===== config.mk =====
export PLATFORM = ihp-sg13g2
export DESIGN_NAME = xsimbus_arbiter
export DESIGN_NICKNAME = d
export VERILOG_FILES = /design/src/rtl/xsimbus_arbiter_pkg.sv /design/src/rtl/xsimbus_arbiter_rr_pick.sv /design/src/rtl/xsimbus_arbiter.sv
export SDC_FILE = /design/constraint.sdc
export NUM_CORES = 1
export LEC_CHECK = 0
export ABC_AREA = 1
export BUFFER_PORTS_ARGS = -buffer_cell sg13g2_buf_2
export CAP_MARGIN = 20
export CORE_ASPECT_RATIO = 1.1
export CORE_MARGIN = 20
export CORE_UTILIZATION = 60
export DETAILED_ROUTE_END_ITERATION = 12
export PLACE_DENSITY = 0.88
export SETUP_SLACK_MARGIN = 0.3
export SYNTH_ARGS = -nofsm -noshare
export SYNTH_HDL_FRONTEND = slang
export SYNTH_SLANG_ARGS = --single-unit
export TNS_END_PERCENT = 1

===== constraint.sdc =====
create_clock -name clk -period 2.1 [get_ports clk]
set_input_delay 0.105 -clock clk [delete_from_list [all_inputs] [get_ports clk]]
set_output_delay 0.105 -clock clk [all_outputs]
set_load 0.02 [all_outputs]

===== src/rtl/xsimbus_arbiter_pkg.sv =====
// xsimbus arbiter shared definitions.
// Bus master count, id width, watchdog limit, FSM states.
package xsimbus_arbiter_pkg;

  localparam int BusMasterNum  = 4;
  localparam int BusMasterIdW  = 2;
  localparam int BusArbTimeout = 16;
  localparam int BusArbCntW    = 8;

  typedef enum logic {
    ArbIdle = 1'b0,
    ArbOwn  = 1'b1
  } arb_state_e;

endpackage


===== src/rtl/xsimbus_arbiter_rr_pick.sv =====
// Round-robin winner selection for the xsimbus arbiter.
// Scans upward from last+1, wrapping modulo MASTERS.
module xsimbus_rr_pick
  import xsimbus_arbiter_pkg::*;
#(
  parameter int MASTERS = BusMasterNum,
  parameter int ID_W    = BusMasterIdW
) (
  input  logic [MASTERS-1:0] req,
  input  logic [ID_W-1:0]    last,
  output logic               any,
  output logic [ID_W-1:0]    win_id,
  output logic [MASTERS-1:0] win_onehot
);

  logic            found;
  logic [ID_W-1:0] sel;

  always_comb begin
    any        = |req;
    win_id     = '0;
    win_onehot = '0;
    found      = 1'b0;
    sel        = '0;
    for (int i = 1; i <= MASTERS; i++) begin
      sel = ID_W'((int'(last) + i) % MASTERS);
      if (!found && req[sel]) begin
        found  = 1'b1;
        win_id = sel;
      end
    end
    if (found) begin
      win_onehot[win_id] = 1'b1;
    end
  end

endmodule


===== src/rtl/xsimbus_arbiter.sv =====
// Round-robin xsimbus arbiter with lock hold and ack watchdog.
// Registered one-hot grant plus master-select index for the mux.
module xsimbus_arbiter
  import xsimbus_arbiter_pkg::*;
#(
  parameter int MASTERS = BusMasterNum,
  parameter int ID_W    = BusMasterIdW,
  parameter int TIMEOUT = BusArbTimeout
) (
  input  logic               clk,
  input  logic               rst,
  input  logic [MASTERS-1:0] req,
  input  logic [MASTERS-1:0] lock,
  input  logic               bus_ack,
  output logic [MASTERS-1:0] gnt,
  output logic [ID_W-1:0]    gnt_id,
  output logic               bus_busy,
  output logic               timeout_err
);

  arb_state_e             state_q, state_d;
  logic [MASTERS-1:0]     gnt_q, gnt_d;
  logic [ID_W-1:0]        gnt_id_q, gnt_id_d;
  logic                   busy_q, busy_d;
  logic                   terr_q, terr_d;
  logic [ID_W-1:0]        last_q, last_d;
  logic [BusArbCntW-1:0]  cnt_q, cnt_d;

  logic                   pick_any;
  logic [ID_W-1:0]        pick_id;
  logic [MASTERS-1:0]     pick_oh;
  logic                   rel;
  logic                   do_grant;

  xsimbus_rr_pick #(
    .MASTERS (MASTERS),
    .ID_W    (ID_W)
  ) u_pick (
    .req        (req),
    .last       (last_q),
    .any        (pick_any),
    .win_id     (pick_id),
    .win_onehot (pick_oh)
  );

  always_comb begin
    state_d  = state_q;
    gnt_d    = gnt_q;
    gnt_id_d = gnt_id_q;
    busy_d   = busy_q;
    terr_d   = 1'b0;
    last_d   = last_q;
    cnt_d    = cnt_q;
    rel      = 1'b0;
    do_grant = 1'b0;

    unique case (state_q)
      ArbIdle: begin
        do_grant = pick_any;
      end
      ArbOwn: begin
        if (!req[gnt_id_q]) begin
          rel = 1'b1;
        end else if (bus_ack && lock[gnt_id_q]) begin
          cnt_d = '0;
        end else if (bus_ack) begin
          rel = 1'b1;
        end else if (cnt_q == BusArbCntW'(TIMEOUT - 1)) begin
          rel    = 1'b1;
          terr_d = 1'b1;
        end else begin
          cnt_d = cnt_q + 1'b1;
        end
        // last_q == owner, so the owner ranks lowest on re-arbitration
        if (rel) begin
          do_grant = pick_any;
          if (!pick_any) begin
            state_d = ArbIdle;
            gnt_d   = '0;
            busy_d  = 1'b0;
            cnt_d   = '0;
          end
        end
      end
      default: begin
        state_d = ArbIdle;
      end
    endcase

    if (do_grant) begin
      state_d  = ArbOwn;
      gnt_d    = pick_oh;
      gnt_id_d = pick_id;
      busy_d   = 1'b1;
      last_d   = pick_id;
      cnt_d    = '0;
    end
  end

  always_ff @(posedge clk) begin
    if (rst) begin
      state_q  <= ArbIdle;
      gnt_q    <= '0;
      gnt_id_q <= '0;
      busy_q   <= 1'b0;
      terr_q   <= 1'b0;
      last_q   <= ID_W'(MASTERS - 1);
      cnt_q    <= '0;
    end else begin
      state_q  <= state_d;
      gnt_q    <= gnt_d;
      gnt_id_q <= gnt_id_d;
      busy_q   <= busy_d;
      terr_q   <= terr_d;
      last_q   <= last_d;
      cnt_q    <= cnt_d;
    end
  end

  assign gnt         = gnt_q;
  assign gnt_id      = gnt_id_q;
  assign bus_busy    = busy_q;
  assign timeout_err = terr_q;

endmodule


===== ihp-sg13g2_excerpts/config.mk =====
# Some lines of ihp-sg13g2/config.mk
# The design's config.mk overrides what is set with ?=.
export DONT_USE_CELLS += \
sg13g2_lgcp_1 \
sg13g2_sighold \
sg13g2_slgcp_1 \
sg13g2_dfrbp_2
export MIN_ROUTING_LAYER    ?= Metal2
export MAX_ROUTING_LAYER    ?= Metal5

===== ihp-sg13g2_excerpts/tech.lef =====
# Some lines of ihp-sg13g2/lef/sg13g2_tech.lef
LAYER Metal2
  TYPE ROUTING ;
  DIRECTION VERTICAL ;
  PITCH 0.48 ;
  WIDTH 0.20 ;
END Metal2
LAYER Metal3
  TYPE ROUTING ;
  DIRECTION HORIZONTAL ;
  PITCH 0.42 ;
  WIDTH 0.20 ;
END Metal3
LAYER Metal4
  TYPE ROUTING ;
  DIRECTION VERTICAL ;
  PITCH 0.48 ;
  WIDTH 0.20 ;
END Metal4
LAYER Metal5
  TYPE ROUTING ;
  DIRECTION HORIZONTAL ;
  PITCH 0.42 ;
  WIDTH 0.20 ;
END Metal5
# Some lines of ihp-sg13g2/lef/sg13g2_stdcell.lef
SITE CoreSite
  CLASS CORE ;
  SIZE 0.48 BY 3.78 ;
END CoreSite

===== ihp-sg13g2_excerpts/setRC.tcl =====
# Some lines of ihp-sg13g2/setRC.tcl
# kohm/um and pF/um, for estimates until the routed wires are extracted.
set_layer_rc -layer Metal2 -resistance 2.53519E-03 -capacitance 1.69121E-04
set_layer_rc -layer Metal3 -resistance 1.54329E-03 -capacitance 1.82832E-04
set_layer_rc -layer Metal4 -resistance 6.31424E-04 -capacitance 1.66454E-04
set_layer_rc -layer Metal5 -resistance 6.84051E-04 -capacitance 8.57431E-05
set_wire_rc -signal -resistance 2.07259E-03 -capacitance 1.73072E-04
set_wire_rc -clock -resistance 2.48603E-03 -capacitance 1.44812E-04

===== ihp-sg13g2_excerpts/cells.lib =====
/* An excerpt, not the whole library; the values are those that the flow read. It holds, for a
   selection of cell families, the type with the most total area after synthesis (run 1). Some cells
   of the worst setup path after layout (run 1) are included. Some of that path's arcs have their
   delay table, with only the index points near the path's slews and loads. The other tables are
   samples, cut to their first index points. Other cells, attributes and tables are omitted. */
/* ihp-sg13g2/lib/sg13g2_stdcell_typ_1p20V_25C.lib */
library (sg13g2_stdcell_typ_1p20V_25C) {
  delay_model : table_lookup;
  capacitive_load_unit (1,pf);
  leakage_power_unit : "1pW";
  time_unit : "1ns";
  voltage_unit : "1V";
  input_threshold_pct_fall : 50;
  input_threshold_pct_rise : 50;
  nom_temperature : 25;
  nom_voltage : 1.2;
  output_threshold_pct_fall : 50;
  output_threshold_pct_rise : 50;
  slew_lower_threshold_pct_fall : 20;
  slew_lower_threshold_pct_rise : 20;
  slew_upper_threshold_pct_fall : 80;
  slew_upper_threshold_pct_rise : 80;
  operating_conditions (sg13g2_stdcell_typ_1p20V_25C) {
    process : 1;
    temperature : 25;
    voltage : 1.2;
  }
  power_lut_template (POWER_7x7ds1) {
    variable_1 : input_transition_time;
    variable_2 : total_output_net_capacitance;
  }
  lu_table_template (TIMING_DELAY_7x7ds1) {
    variable_1 : input_net_transition;
    variable_2 : total_output_net_capacitance;
  }
  power_lut_template (passive_POWER_7x1ds1) {
    variable_1 : input_transition_time;
  }
  cell (sg13g2_a21oi_1) {
    area : 9.072;
    pin (Y) {
      direction : "output";
      function : "!((A1*A2)+B1)";
      timing () {
        related_pin : "A1";
        timing_sense : negative_unate;
        timing_type : combinational;
        cell_rise (TIMING_DELAY_7x7ds1) {
          index_1 ("0.0186, 0.0966, 0.174");
          index_2 ("0.001, 0.0234");
          values ( \
            "0.0469102, 0.178703", \
            "0.0726478, 0.211162", \
            "0.0867366, 0.238452" \
          );
        }
      }
    }
    pin (A1) {
      direction : "input";
      capacitance : 0.00301392;
    }
    pin (A2) {
      direction : "input";
      capacitance : 0.00304949;
    }
    pin (B1) {
      direction : "input";
      capacitance : 0.00287829;
    }
  }
  cell (sg13g2_buf_1) {
    area : 7.2576;
    pin (X) {
      direction : "output";
      function : "A";
      timing () {
        related_pin : "A";
        timing_sense : positive_unate;
        timing_type : combinational;
        cell_fall (TIMING_DELAY_7x7ds1) {
          index_1 ("0.0966, 0.174, 0.3294");
          index_2 ("0.0234, 0.039");
          values ( \
            "0.142136, 0.177085", \
            "0.163464, 0.198522", \
            "0.194589, 0.229552" \
          );
        }
      }
    }
    pin (A) {
      direction : "input";
      capacitance : 0.00226339;
    }
  }
  cell (sg13g2_dfrbpq_1) {
    area : 48.9888;
    cell_leakage_power : 510.516;
    pin (Q) {
      direction : "output";
      function : "IQ";
      timing () {
        related_pin : "CLK";
        timing_sense : non_unate;
        timing_type : rising_edge;
        cell_fall (TIMING_DELAY_7x7ds1) {
          index_1 ("0.0186, 0.0966");
          index_2 ("0.001, 0.0234, 0.039");
          values ( \
            "0.154285, 0.209118, 0.243731", \
            "0.191894, 0.246853, 0.281603" \
          );
        }
      }
    }
    pin (CLK) {
      direction : "input";
      capacitance : 0.00276968;
      internal_power () {
        rise_power (passive_POWER_7x1ds1) {
          index_1 ("0.0186, 0.0966");
          values ( \
            "0.0110468, 0.0106605" \
          );
        }
      }
    }
    pin (D) {
      direction : "input";
      capacitance : 0.00141962;
    }
    pin (RESET_B) {
      direction : "input";
      capacitance : 0.00508666;
    }
    ff (IQ,IQN) {
      clear : "RESET_B'";
      clocked_on : "CLK";
      next_state : "D";
    }
  }
  cell (sg13g2_nand2_1) {
    area : 7.2576;
    cell_leakage_power : 81.2456;
    pin (Y) {
      direction : "output";
      function : "!(A*B)";
      timing () {
        related_pin : "A";
        timing_sense : negative_unate;
        timing_type : combinational;
        cell_rise (TIMING_DELAY_7x7ds1) {
          index_1 ("0.0186, 0.0966, 0.174");
          index_2 ("0.001, 0.0234");
          values ( \
            "0.022718, 0.0868603", \
            "0.0437056, 0.129513", \
            "0.0541793, 0.163308" \
          );
        }
      }
      timing () {
        related_pin : "B";
        timing_sense : negative_unate;
        timing_type : combinational;
        cell_fall (TIMING_DELAY_7x7ds1) {
          index_1 ("0.0186, 0.0966, 0.174");
          index_2 ("0.001, 0.0234, 0.039");
          values ( \
            "0.0350609, 0.128175, 0.191859", \
            "0.0596944, 0.16506, 0.229528", \
            "0.0739712, 0.196359, 0.264002" \
          );
        }
      }
      internal_power () {
        related_pin : "B";
        rise_power (POWER_7x7ds1) {
          index_1 ("0.0186, 0.0966, 0.174");
          index_2 ("0.001, 0.0234");
          values ( \
            "0.00191815, 0.00206323", \
            "0.00176814, 0.00192937", \
            "0.00188254, 0.00186873" \
          );
        }
      }
    }
    pin (A) {
      direction : "input";
      capacitance : 0.00288593;
    }
    pin (B) {
      direction : "input";
      capacitance : 0.00297812;
    }
  }
  cell (sg13g2_nand2_2) {
    area : 10.8864;
    pin (Y) {
      direction : "output";
      function : "!(A*B)";
      timing () {
        related_pin : "B";
        timing_sense : negative_unate;
        timing_type : combinational;
        cell_fall (TIMING_DELAY_7x7ds1) {
          index_1 ("0.0186, 0.0966");
          index_2 ("0.001, 0.0468, 0.078");
          values ( \
            "0.0335398, 0.133185, 0.199677", \
            "0.0573555, 0.170153, 0.237361" \
          );
        }
      }
    }
    pin (A) {
      direction : "input";
      capacitance : 0.00559162;
    }
    pin (B) {
      direction : "input";
      capacitance : 0.00571313;
    }
  }
  cell (sg13g2_nor2_1) {
    area : 7.2576;
    cell_leakage_power : 82.9235;
    pin (Y) {
      direction : "output";
      function : "!(A+B)";
    }
    pin (A) {
      direction : "input";
      capacitance : 0.00304068;
    }
    pin (B) {
      direction : "input";
      capacitance : 0.00291906;
    }
  }
  cell (sg13g2_nor2_2) {
    area : 10.8864;
    pin (Y) {
      direction : "output";
      function : "!(A+B)";
      timing () {
        related_pin : "B";
        timing_sense : negative_unate;
        timing_type : combinational;
        cell_rise (TIMING_DELAY_7x7ds1) {
          index_1 ("0.0186, 0.0966, 0.174");
          index_2 ("0.001, 0.0234");
          values ( \
            "0.0310609, 0.0993172", \
            "0.0515849, 0.133242", \
            "0.062146, 0.161613" \
          );
        }
      }
    }
    pin (A) {
      direction : "input";
      capacitance : 0.00580332;
    }
    pin (B) {
      direction : "input";
      capacitance : 0.00560432;
    }
  }
}

# The excerpt's cells in the synthesized netlist (run 1)
[synth_cells_by_type] cell="dfrbpq_1" count=19 total_area_um2=930.8
[synth_cells_by_type] cell="nand2_1" count=62 total_area_um2=450.0
[synth_cells_by_type] cell="nor2_1" count=29 total_area_um2=210.5
[synth_cells_by_type] cell="a21oi_1" count=17 total_area_um2=154.2
[synth_cells_by_type] cell="nor2_2" count=7 total_area_um2=76.2
[synth_cells_by_type] cell="nand2_2" count=6 total_area_um2=65.3
[synth_cells_by_type] cell="buf_1" count=1 total_area_um2=7.3
[synth_cells_by_type] cell="other types (20)" count=75 total_area_um2=760.2
[synth_cells_by_type] cell="total" count=216 total_area_um2=2654.4

# Cell delays on the worst setup path of the routed design (run 1)
# Extracted parasitics: loads include the wires, and delays are computed at the effective capacitance, not at the whole load.
[layout_launch] path_type="reg2reg" launch_clk_at_ns=0.1917
[layout_arcs] cell="dfrbpq_1" arc="CLK to Q" edge_in_out="rise to fall" input_wire_delay_ns=0.0000 input_transition_ns=0.0621 fanout=7 output_load_pF=0.0380 cell_delay_ns=0.2623 out_arrival_ns=0.4540
[layout_arcs] cell="buf_1" arc="A to X" edge_in_out="fall to fall" input_wire_delay_ns=0.0004 input_transition_ns=0.1214 fanout=8 output_load_pF=0.0302 cell_delay_ns=0.1641 out_arrival_ns=0.6185
[layout_arcs] cell="nand2_1" arc="A to Y" edge_in_out="fall to rise" input_wire_delay_ns=0.0002 input_transition_ns=0.0998 fanout=2 output_load_pF=0.0108 cell_delay_ns=0.0823 out_arrival_ns=0.7010
[layout_arcs] cell="nand2_2" arc="B to Y" edge_in_out="rise to fall" input_wire_delay_ns=0.0001 input_transition_ns=0.0661 fanout=3 output_load_pF=0.0184 cell_delay_ns=0.0888 out_arrival_ns=0.7899
[layout_arcs] cell="nor2_2" arc="A to Y" edge_in_out="fall to rise" input_wire_delay_ns=0.0002 input_transition_ns=0.0680 fanout=4 output_load_pF=0.0208 cell_delay_ns=0.1170 out_arrival_ns=0.9071
[layout_arcs] cell="nand2_1" arc="B to Y" edge_in_out="rise to fall" input_wire_delay_ns=0.0003 input_transition_ns=0.1064 fanout=2 output_load_pF=0.0070 cell_delay_ns=0.0903 out_arrival_ns=0.9976
[layout_arcs] cell="nand2_1" arc="A to Y" edge_in_out="fall to rise" input_wire_delay_ns=0.0000 input_transition_ns=0.0584 fanout=2 output_load_pF=0.0082 cell_delay_ns=0.0577 out_arrival_ns=1.0554
[layout_arcs] cell="a21oi_1" arc="A1 to Y" edge_in_out="rise to fall" input_wire_delay_ns=0.0001 input_transition_ns=0.0511 fanout=1 output_load_pF=0.0115 cell_delay_ns=0.0984 out_arrival_ns=1.1538
[layout_arcs] cell="nor2_2" arc="B to Y" edge_in_out="fall to rise" input_wire_delay_ns=0.0002 input_transition_ns=0.0863 fanout=3 output_load_pF=0.0137 cell_delay_ns=0.0939 out_arrival_ns=1.2479
[layout_arcs] cell="nand3_1" arc="A to Y" edge_in_out="rise to fall" input_wire_delay_ns=0.0002 input_transition_ns=0.0808 fanout=1 output_load_pF=0.0077 cell_delay_ns=0.1078 out_arrival_ns=1.3559
[layout_arcs] cell="a21oi_1" arc="A1 to Y" edge_in_out="fall to rise" input_wire_delay_ns=0.0001 input_transition_ns=0.0974 fanout=1 output_load_pF=0.0035 cell_delay_ns=0.0882 out_arrival_ns=1.4443
[layout_path_end] arrival_time_ns=1.4443 t_required_ns=2.1658 slack_ns=0.7214

==> metrics.md, run 1 <==
| Metric | Value |
|---|---|
| Share of cells above drive strength 1 | `0.189` |
| Sequential-to-total area share from yosys stat | `0.351` |
| Area post-placement | `2920 um^2` |
| Routed Antenna Nets | `0` |
| Critical Path End Type | `flop` |
| Most frequent cell on the critical path | `nand2_1` |
| Post-synthesis mux area share | `0` |
| Comb pwr share | `0.437` |
| Critical R2R Launch | `last_q[0]` |
| Max Clk Rate | `725 MHz` |
| Vias per cell | `5.32` |
| First-pass GRT wire length | `7.68 mm` |
| PortBufs | `18` |
| Core Util, Final | `0.735` |
| Worst EP arrival | `1.44 ns` |
| Commonest non-fill, non-tap cell in the layout | `nand2_1` |
| CP required | `2.17 ns` |
| Place WS | `0.767 ns` |
| Most frequent cells in the layout | `nand2_1 (62), nor2_1 (29), buf_2 (23)` |
| Max cap viols | `0` |
| CTS tree | `built` |
| Design internal power | `0.801 mW` |
| Area grow syn2layout | `11.8%` |
| Switching share of total power | `0.377` |
| Clock Sinks | `19` |
| Sequential share of power | `0.463` |
| Critical path's largest stage delay | `0.26 ns` |
| Initial DRT Pass Iterations | `4` |
| Non-filler cells, final | `259` |
| Leak pwr | `75.1 nW` |
| CTS Hold Bufs | `0` |
| Worst Hold Class | `in2reg` |
| Relative slew slack | `0.858` |
| Fin worst setup slack | `0.721 ns` |
| Avg Synthesized Cell Area | `12.3 um^2` |
| Final min period | `1.38 ns` |
| XOR/XNOR Fraction of Synth Area | `0.0219` |
| Worst setup path class | `reg2reg` |
| Num rows | `17` |
| Final setup violation count | `0` |
| Clock Tree Buf Depth | `2` |
| Slowest-stage cell, CP | `dfrbpq_1` |
| Total CTS buffers | `5` |
| Worst Skew | `0.00538 ns` |
| Largest net degree at the start of global routing | `9` |
| Status | `complete, no violations` |
| Post-Route WL | `4.64 mm` |
| Vias | `1377` |
| Slew @ Worst Pin | `0.355 ns` |
| GRT Overall Usage | `0.0595` |
| Top_reg_cell synth | `dfrbpq_1` |
| Resized cells post-CTS | `0` |
| Post-CTS setup buffer count | `0` |
| CTS H-tree lvls | `2` |
| Cell Chain, Critical Path | `buf_1, nand2_1, nand2_2, nor2_2, nand2_1, nand2_1, a21oi_1, nor2_2, nand3_1, a21oi_1` |
| Compound-Gate Fraction of Synth Area | `0.0964` |
| Largest family of logic cells by synthesized area | `simple AND/OR/NAND/NOR gates` |
| DRC viols | `0` |
| GRT overflow | `0` |
| Clock Latency Late Sink | `0.19 ns` |
| #FFs+latches synth | `19` |
| Core Area | `4040 um^2` |
| Post-layout instance area | `2970 um^2` |
| Ports | `19` |
| Die Y | `110 um` |
| Max VDD drop | `10.4 mV` |
| Clock Tree Root | `buf_2` |
| CP Buf/Inv Count | `1` |
| Initial antenna violation count | `0` |
| Placed wire-length estimate | `3.73 mm` |
| Syn Inst Count | `216` |
| Num tapcells | `0` |
| Initial core utilization | `0.657` |
| HP Start | `rst` |
| Clock transition at path regs | `0.06 ns` |
| Post-route clock period utilization | `0.656` |
| NetSw | `0.484 mW` |
| RSZ-0062 raised after global routing | `false` |
| Worst path top cell family by delay | `simple AND/OR/NAND/NOR gates` |
| Slew Viols, Final | `0` |
| Die footprint | `11400 um^2` |
| Simple-Gate Fraction of Synth Area | `0.469` |
| Die W | `103 um` |
| WL/cell | `17.9 um` |
| Pwr dens | `433 nW/um^2` |
| Synthesized cell area | `2650 um^2` |
| Final Hold Slack | `0.0788 ns` |
| Hold Violations, Final | `0` |
| Number of global-route vias before repair | `1382` |
| Placed cells | `253` |
| Critical path launch point type | `flop` |
| Tot Pwr | `1.28 mW` |
| Ys Warns | `1` |
| Fin Setup TNS | `0 ns` |
| Crit path max fanout | `8` |
| Max-fanout violation count | `0` |
| NumNets Final | `271` |
| Starting DRT DRC Count | `53` |
| GPL Wtd Cong | `0.494` |
| # diodes | `0` |
| Share of total power in the clock network | `0.100` |
| Crit path launch | `last_q[0]` |
| Cell variety after synth | `27` |
==> synthesized netlist by cell type, types with 4 or more instances <==
library cell,n,area share
nor2_1,29,0.079
nor3_2,4,0.025
dfrbpq_1,19,0.35
nor2_2,7,0.029
a21oi_1,17,0.058
o21ai_1,7,0.024
nand3_1,17,0.058
nand2_1,62,0.17
inv_2,4,0.011
nor2b_1,4,0.014
nand2_2,6,0.025
inv_1,14,0.029
nand2b_1,4,0.014
==> worst reg2reg max path, delay by kind of cell (launching register included) <==
kind | cells | stage delay (ns)
AOI/OAI and AO/OA | 2 | 0.19
and+or+nand+nor | 7 | 0.64
buffers and inverters | 1 | 0.16
DFF | 1 | 0.26
==> metal layers <==
layer   up-vias  GRT usage  wire, um
Metal2      583      0.152      2470
Metal4        0          0        68
Metal5        -          0         0
Metal1      780          -         -
Metal3       14     0.0936      2100
==> path summary, 6_finish.rpt <==
kind	endpoint	slack (ns)	cells past startpoint
worst max-delay path	gnt[3]	0.72	10
worst min-delay path	timeout_err	0.08	2
worst min register to register	gnt[1]	0.32	2
worst max register to register	gnt[3]	0.72	10
==> state kept, by name, summed over array words and instances, names as in the netlist <==
| register | flops |
|---|---|
| gnt_id | 2 |
| timeout_err | 1 |
| gnt | 4 |
| cnt_q | 8 |
| last_q | 2 |
| bus_busy | 1 |
| state_q | 1 |
==> final cells by class <==
type	instances	area, um^2
repair buffers	21	185
inverters	18	105
flip-flops and latches	19	931
clock inverters	1	5.44
tie cells	19	138
clock buffers	5	45.4
fillers	225	1070
multi-input cells	176	1560
==> power by group through the flow <==
stage	logic (mW)	clock network [mW]	registers, mW
after floorplan	0.442	0	0.610
after global placement	0.544	0	0.599
after detailed placement	0.555	0	0.602
after CTS	0.557	0.132	0.595
after global routing	0.639	0.145	0.599
final	0.561	0.129	0.595
==> kinds of logic (layout without fill, tap and decap cells) <==
kind of cell,count (synthesis),after routing
and+or+nand+nor,145,145
other,1,19
AOI/OAI and AO/OA,27,27
buffers and inverters,20,45
xor gates and xnor gates,4,4
DFF,19,19
(Power assumes the default switching activity.)
==> run 2: changes to the inputs <==
Settings changed: CORE_UTILIZATION 60 to 59, PLACE_DENSITY 0.88 to 0.86.
Clock period 2.1 ns to 1.4 ns, I/O delays scaled along.
==> metrics.md, run 2 (synthesis results as in run 1) <==
| Metric | Value |
|---|---|
| RSZ-0062 raised after global routing | `true` |
| WHS Endpoint | `state_q` |
| Number of global-route vias before repair | `1468` |
| Critical Path End Type | `flop` |
| Vias per cell | `5.48` |
| Sequential share of power | `0.440` |
| Max VDD drop | `7.14 mV` |
| Relative slew slack | `0.872` |
| Die W | `104 um` |
| Fin worst setup slack | `0.214 ns` |
| Most frequent cell on the critical path | `nand2_2` |
| GRT Overall Usage | `0.0581` |
| NetSw | `0.758 mW` |
| GRT overflow | `0` |
| Worst Skew | `0.00423 ns` |
| Critical R2R Launch | `last_q[0]` |
| Share of total power in the clock network | `0.093` |
| R2r worst-path depth | `10` |
| Post-Route WL | `4.51 mm` |
| HP Start | `rst` |
| DRC viols | `0` |
| Final min period | `1.19 ns` |
| Final-layout fill cell count | `210` |
| Initial DRT Pass Iterations | `4` |
| Routed Antenna Nets | `0` |
| Worst path top cell family by delay | `simple AND/OR/NAND/NOR gates` |
| Area post-placement | `2920 um^2` |
| First-pass GRT wire length | `7.73 mm` |
| Worst Hold Class | `in2reg` |
| Hold Crit Depth | `2` |
| Num tapcells | `0` |
| Place WS | `0.130 ns` |
| Placed wire-length estimate | `3.56 mm` |
| Initial antenna violation count | `0` |
| Clock Sinks | `19` |
| Clock Latency Late Sink | `0.18 ns` |
| NumNets Final | `276` |
| Clock Tree Buf Depth | `2` |
| Area grow syn2layout | `15.2%` |
| R2r endpoint | `gnt_id[0]` |
| Cell Chain, Critical Path | `buf_2, xnor2_1, nand2_2, nand2_2, nor3_2, nor2b_2, nor2_2, buf_1, nand2_1, a21oi_1` |
| CTS H-tree lvls | `2` |
| PortBufs | `18` |
| Max Clk Rate | `843 MHz` |
| Total CTS buffers | `5` |
| Initial core utilization | `0.652` |
| Max cap viols | `0` |
| Post-route clock period utilization | `0.847` |
| Vias | `1446` |
| Share of cells above drive strength 1 | `0.246` |
| Die footprint | `11500 um^2` |
| Tot Pwr | `2.02 mW` |
| Non-filler cells, final | `264` |
| Die Y | `110 um` |
| Starting DRT DRC Count | `113` |
| Top reg by flops | `cnt_q` |
| Num rows | `17` |
| Status | `complete, no violations` |
| Hold Violations, Final | `0` |
| CTS tree | `built` |
| Clock Tree Root | `buf_2` |
| Pwr dens | `661 nW/um^2` |
| Max-fanout violation count | `0` |
| Leak pwr | `75.1 nW` |
| Commonest non-fill, non-tap cell in the layout | `nand2_1` |
| Max reg flops | `8` |
| Critical path launch point type | `flop` |
| Post-layout instance area | `3060 um^2` |
| Ports | `19` |
| WL/cell | `17.1 um` |
| Fin Setup TNS | `0 ns` |
| Worst EP arrival | `1.25 ns` |
| Switching share of total power | `0.375` |
| Design internal power | `1.26 mW` |
| Slew @ Worst Pin | `0.321 ns` |
| # diodes | `0` |
| Clock transition at path regs | `0.06 ns` |
| Critical path's largest stage delay | `0.21 ns` |
| Worst setup path class | `reg2reg` |
| Largest net degree at the start of global routing | `9` |
| CP required | `1.46 ns` |
| Final setup violation count | `0` |
| Slew Viols, Final | `0` |
| Most frequent cells in the layout | `nand2_1 (56), nor2_1 (27), buf_2 (24)` |
| Placed cells | `253` |
| Register-to-register setup slack | `0.21 ns` |
| Comb pwr share | `0.467` |
| Core Area | `4070 um^2` |
| GPL Wtd Cong | `0.484` |
| Crit path max fanout | `4` |
| Slowest-stage cell, CP | `dfrbpq_2` |
| CP Buf/Inv Count | `2` |
run 2: cell types whose count changed in the layout (fill, tap and decap cells not counted), moves of 2 or more:
cell      delta
nand2_1      -6
nand2_2      +6
dfrbpq_1     -4
dfrbpq_2     +4
buf_1        +3
nor2_1       -2
nor2_2       +2
run 2: repair_timing:
action	in CTS	in global routing
setup endpoints to repair	17	18
setup buffers	5	0
gates resized for setup	10	5
hold buffers	0	0
hold endpoints to repair	0	0
pin swaps	8	9
run 2: final cells by class:
class / instances / area, um^2 / share of cell area
inverters: 18 / 105 / 0.0344
clock buffers: 5 / 45.4 / 0.0148
repair buffers: 26 / 230 / 0.0753
clock inverters: 1 / 5.44 / 0.00178
multi-input cells: 176 / 1600 / 0.522
flip-flops and latches: 19 / 938 / 0.307
tie cells: 19 / 138 / 0.0451
run 2: power groups by stage:
stage                     clock, mW  sequential, mW  combinational, mW
after floorplan                   0           0.916              0.663
after global placement            0           0.900              0.824
after detailed placement          0           0.901              0.829
after CTS                     0.194           0.890              0.909
after global routing          0.216           0.896               1.05
final                         0.188           0.889              0.944
run 2: metal layers:
metal   up-vias  routed length, um  track usage
Metal1      788                  -            -
Metal4        2                122            0
Metal3       28               2270        0.103
Metal5        -                  2            0
Metal2      628               2110        0.133
run 2: per-stage QoR:
step	hold slack, ns	utilization
global placement	0.231	0.717
global route	0.0256	0.751
floorplan	0.189	-
CTS	0.0323	0.747
finish	0.0366	0.751
detailed placement	0.232	0.717
run 2: worst max-delay path by stage:
stage	endpoint	slack, ns	startpoint	cells after the start
after floorplan	cnt_q[2]	0.31	gnt_id[0]	9
after global placement	gnt[1]	0.17	last_q[0]	10
after detailed placement	gnt[1]	0.13	last_q[0]	10
after CTS	gnt[1]	0.23	last_q[0]	10
after global routing	gnt[1]	0.13	last_q[0]	10
final	gnt_id[0]	0.21	last_q[0]	10
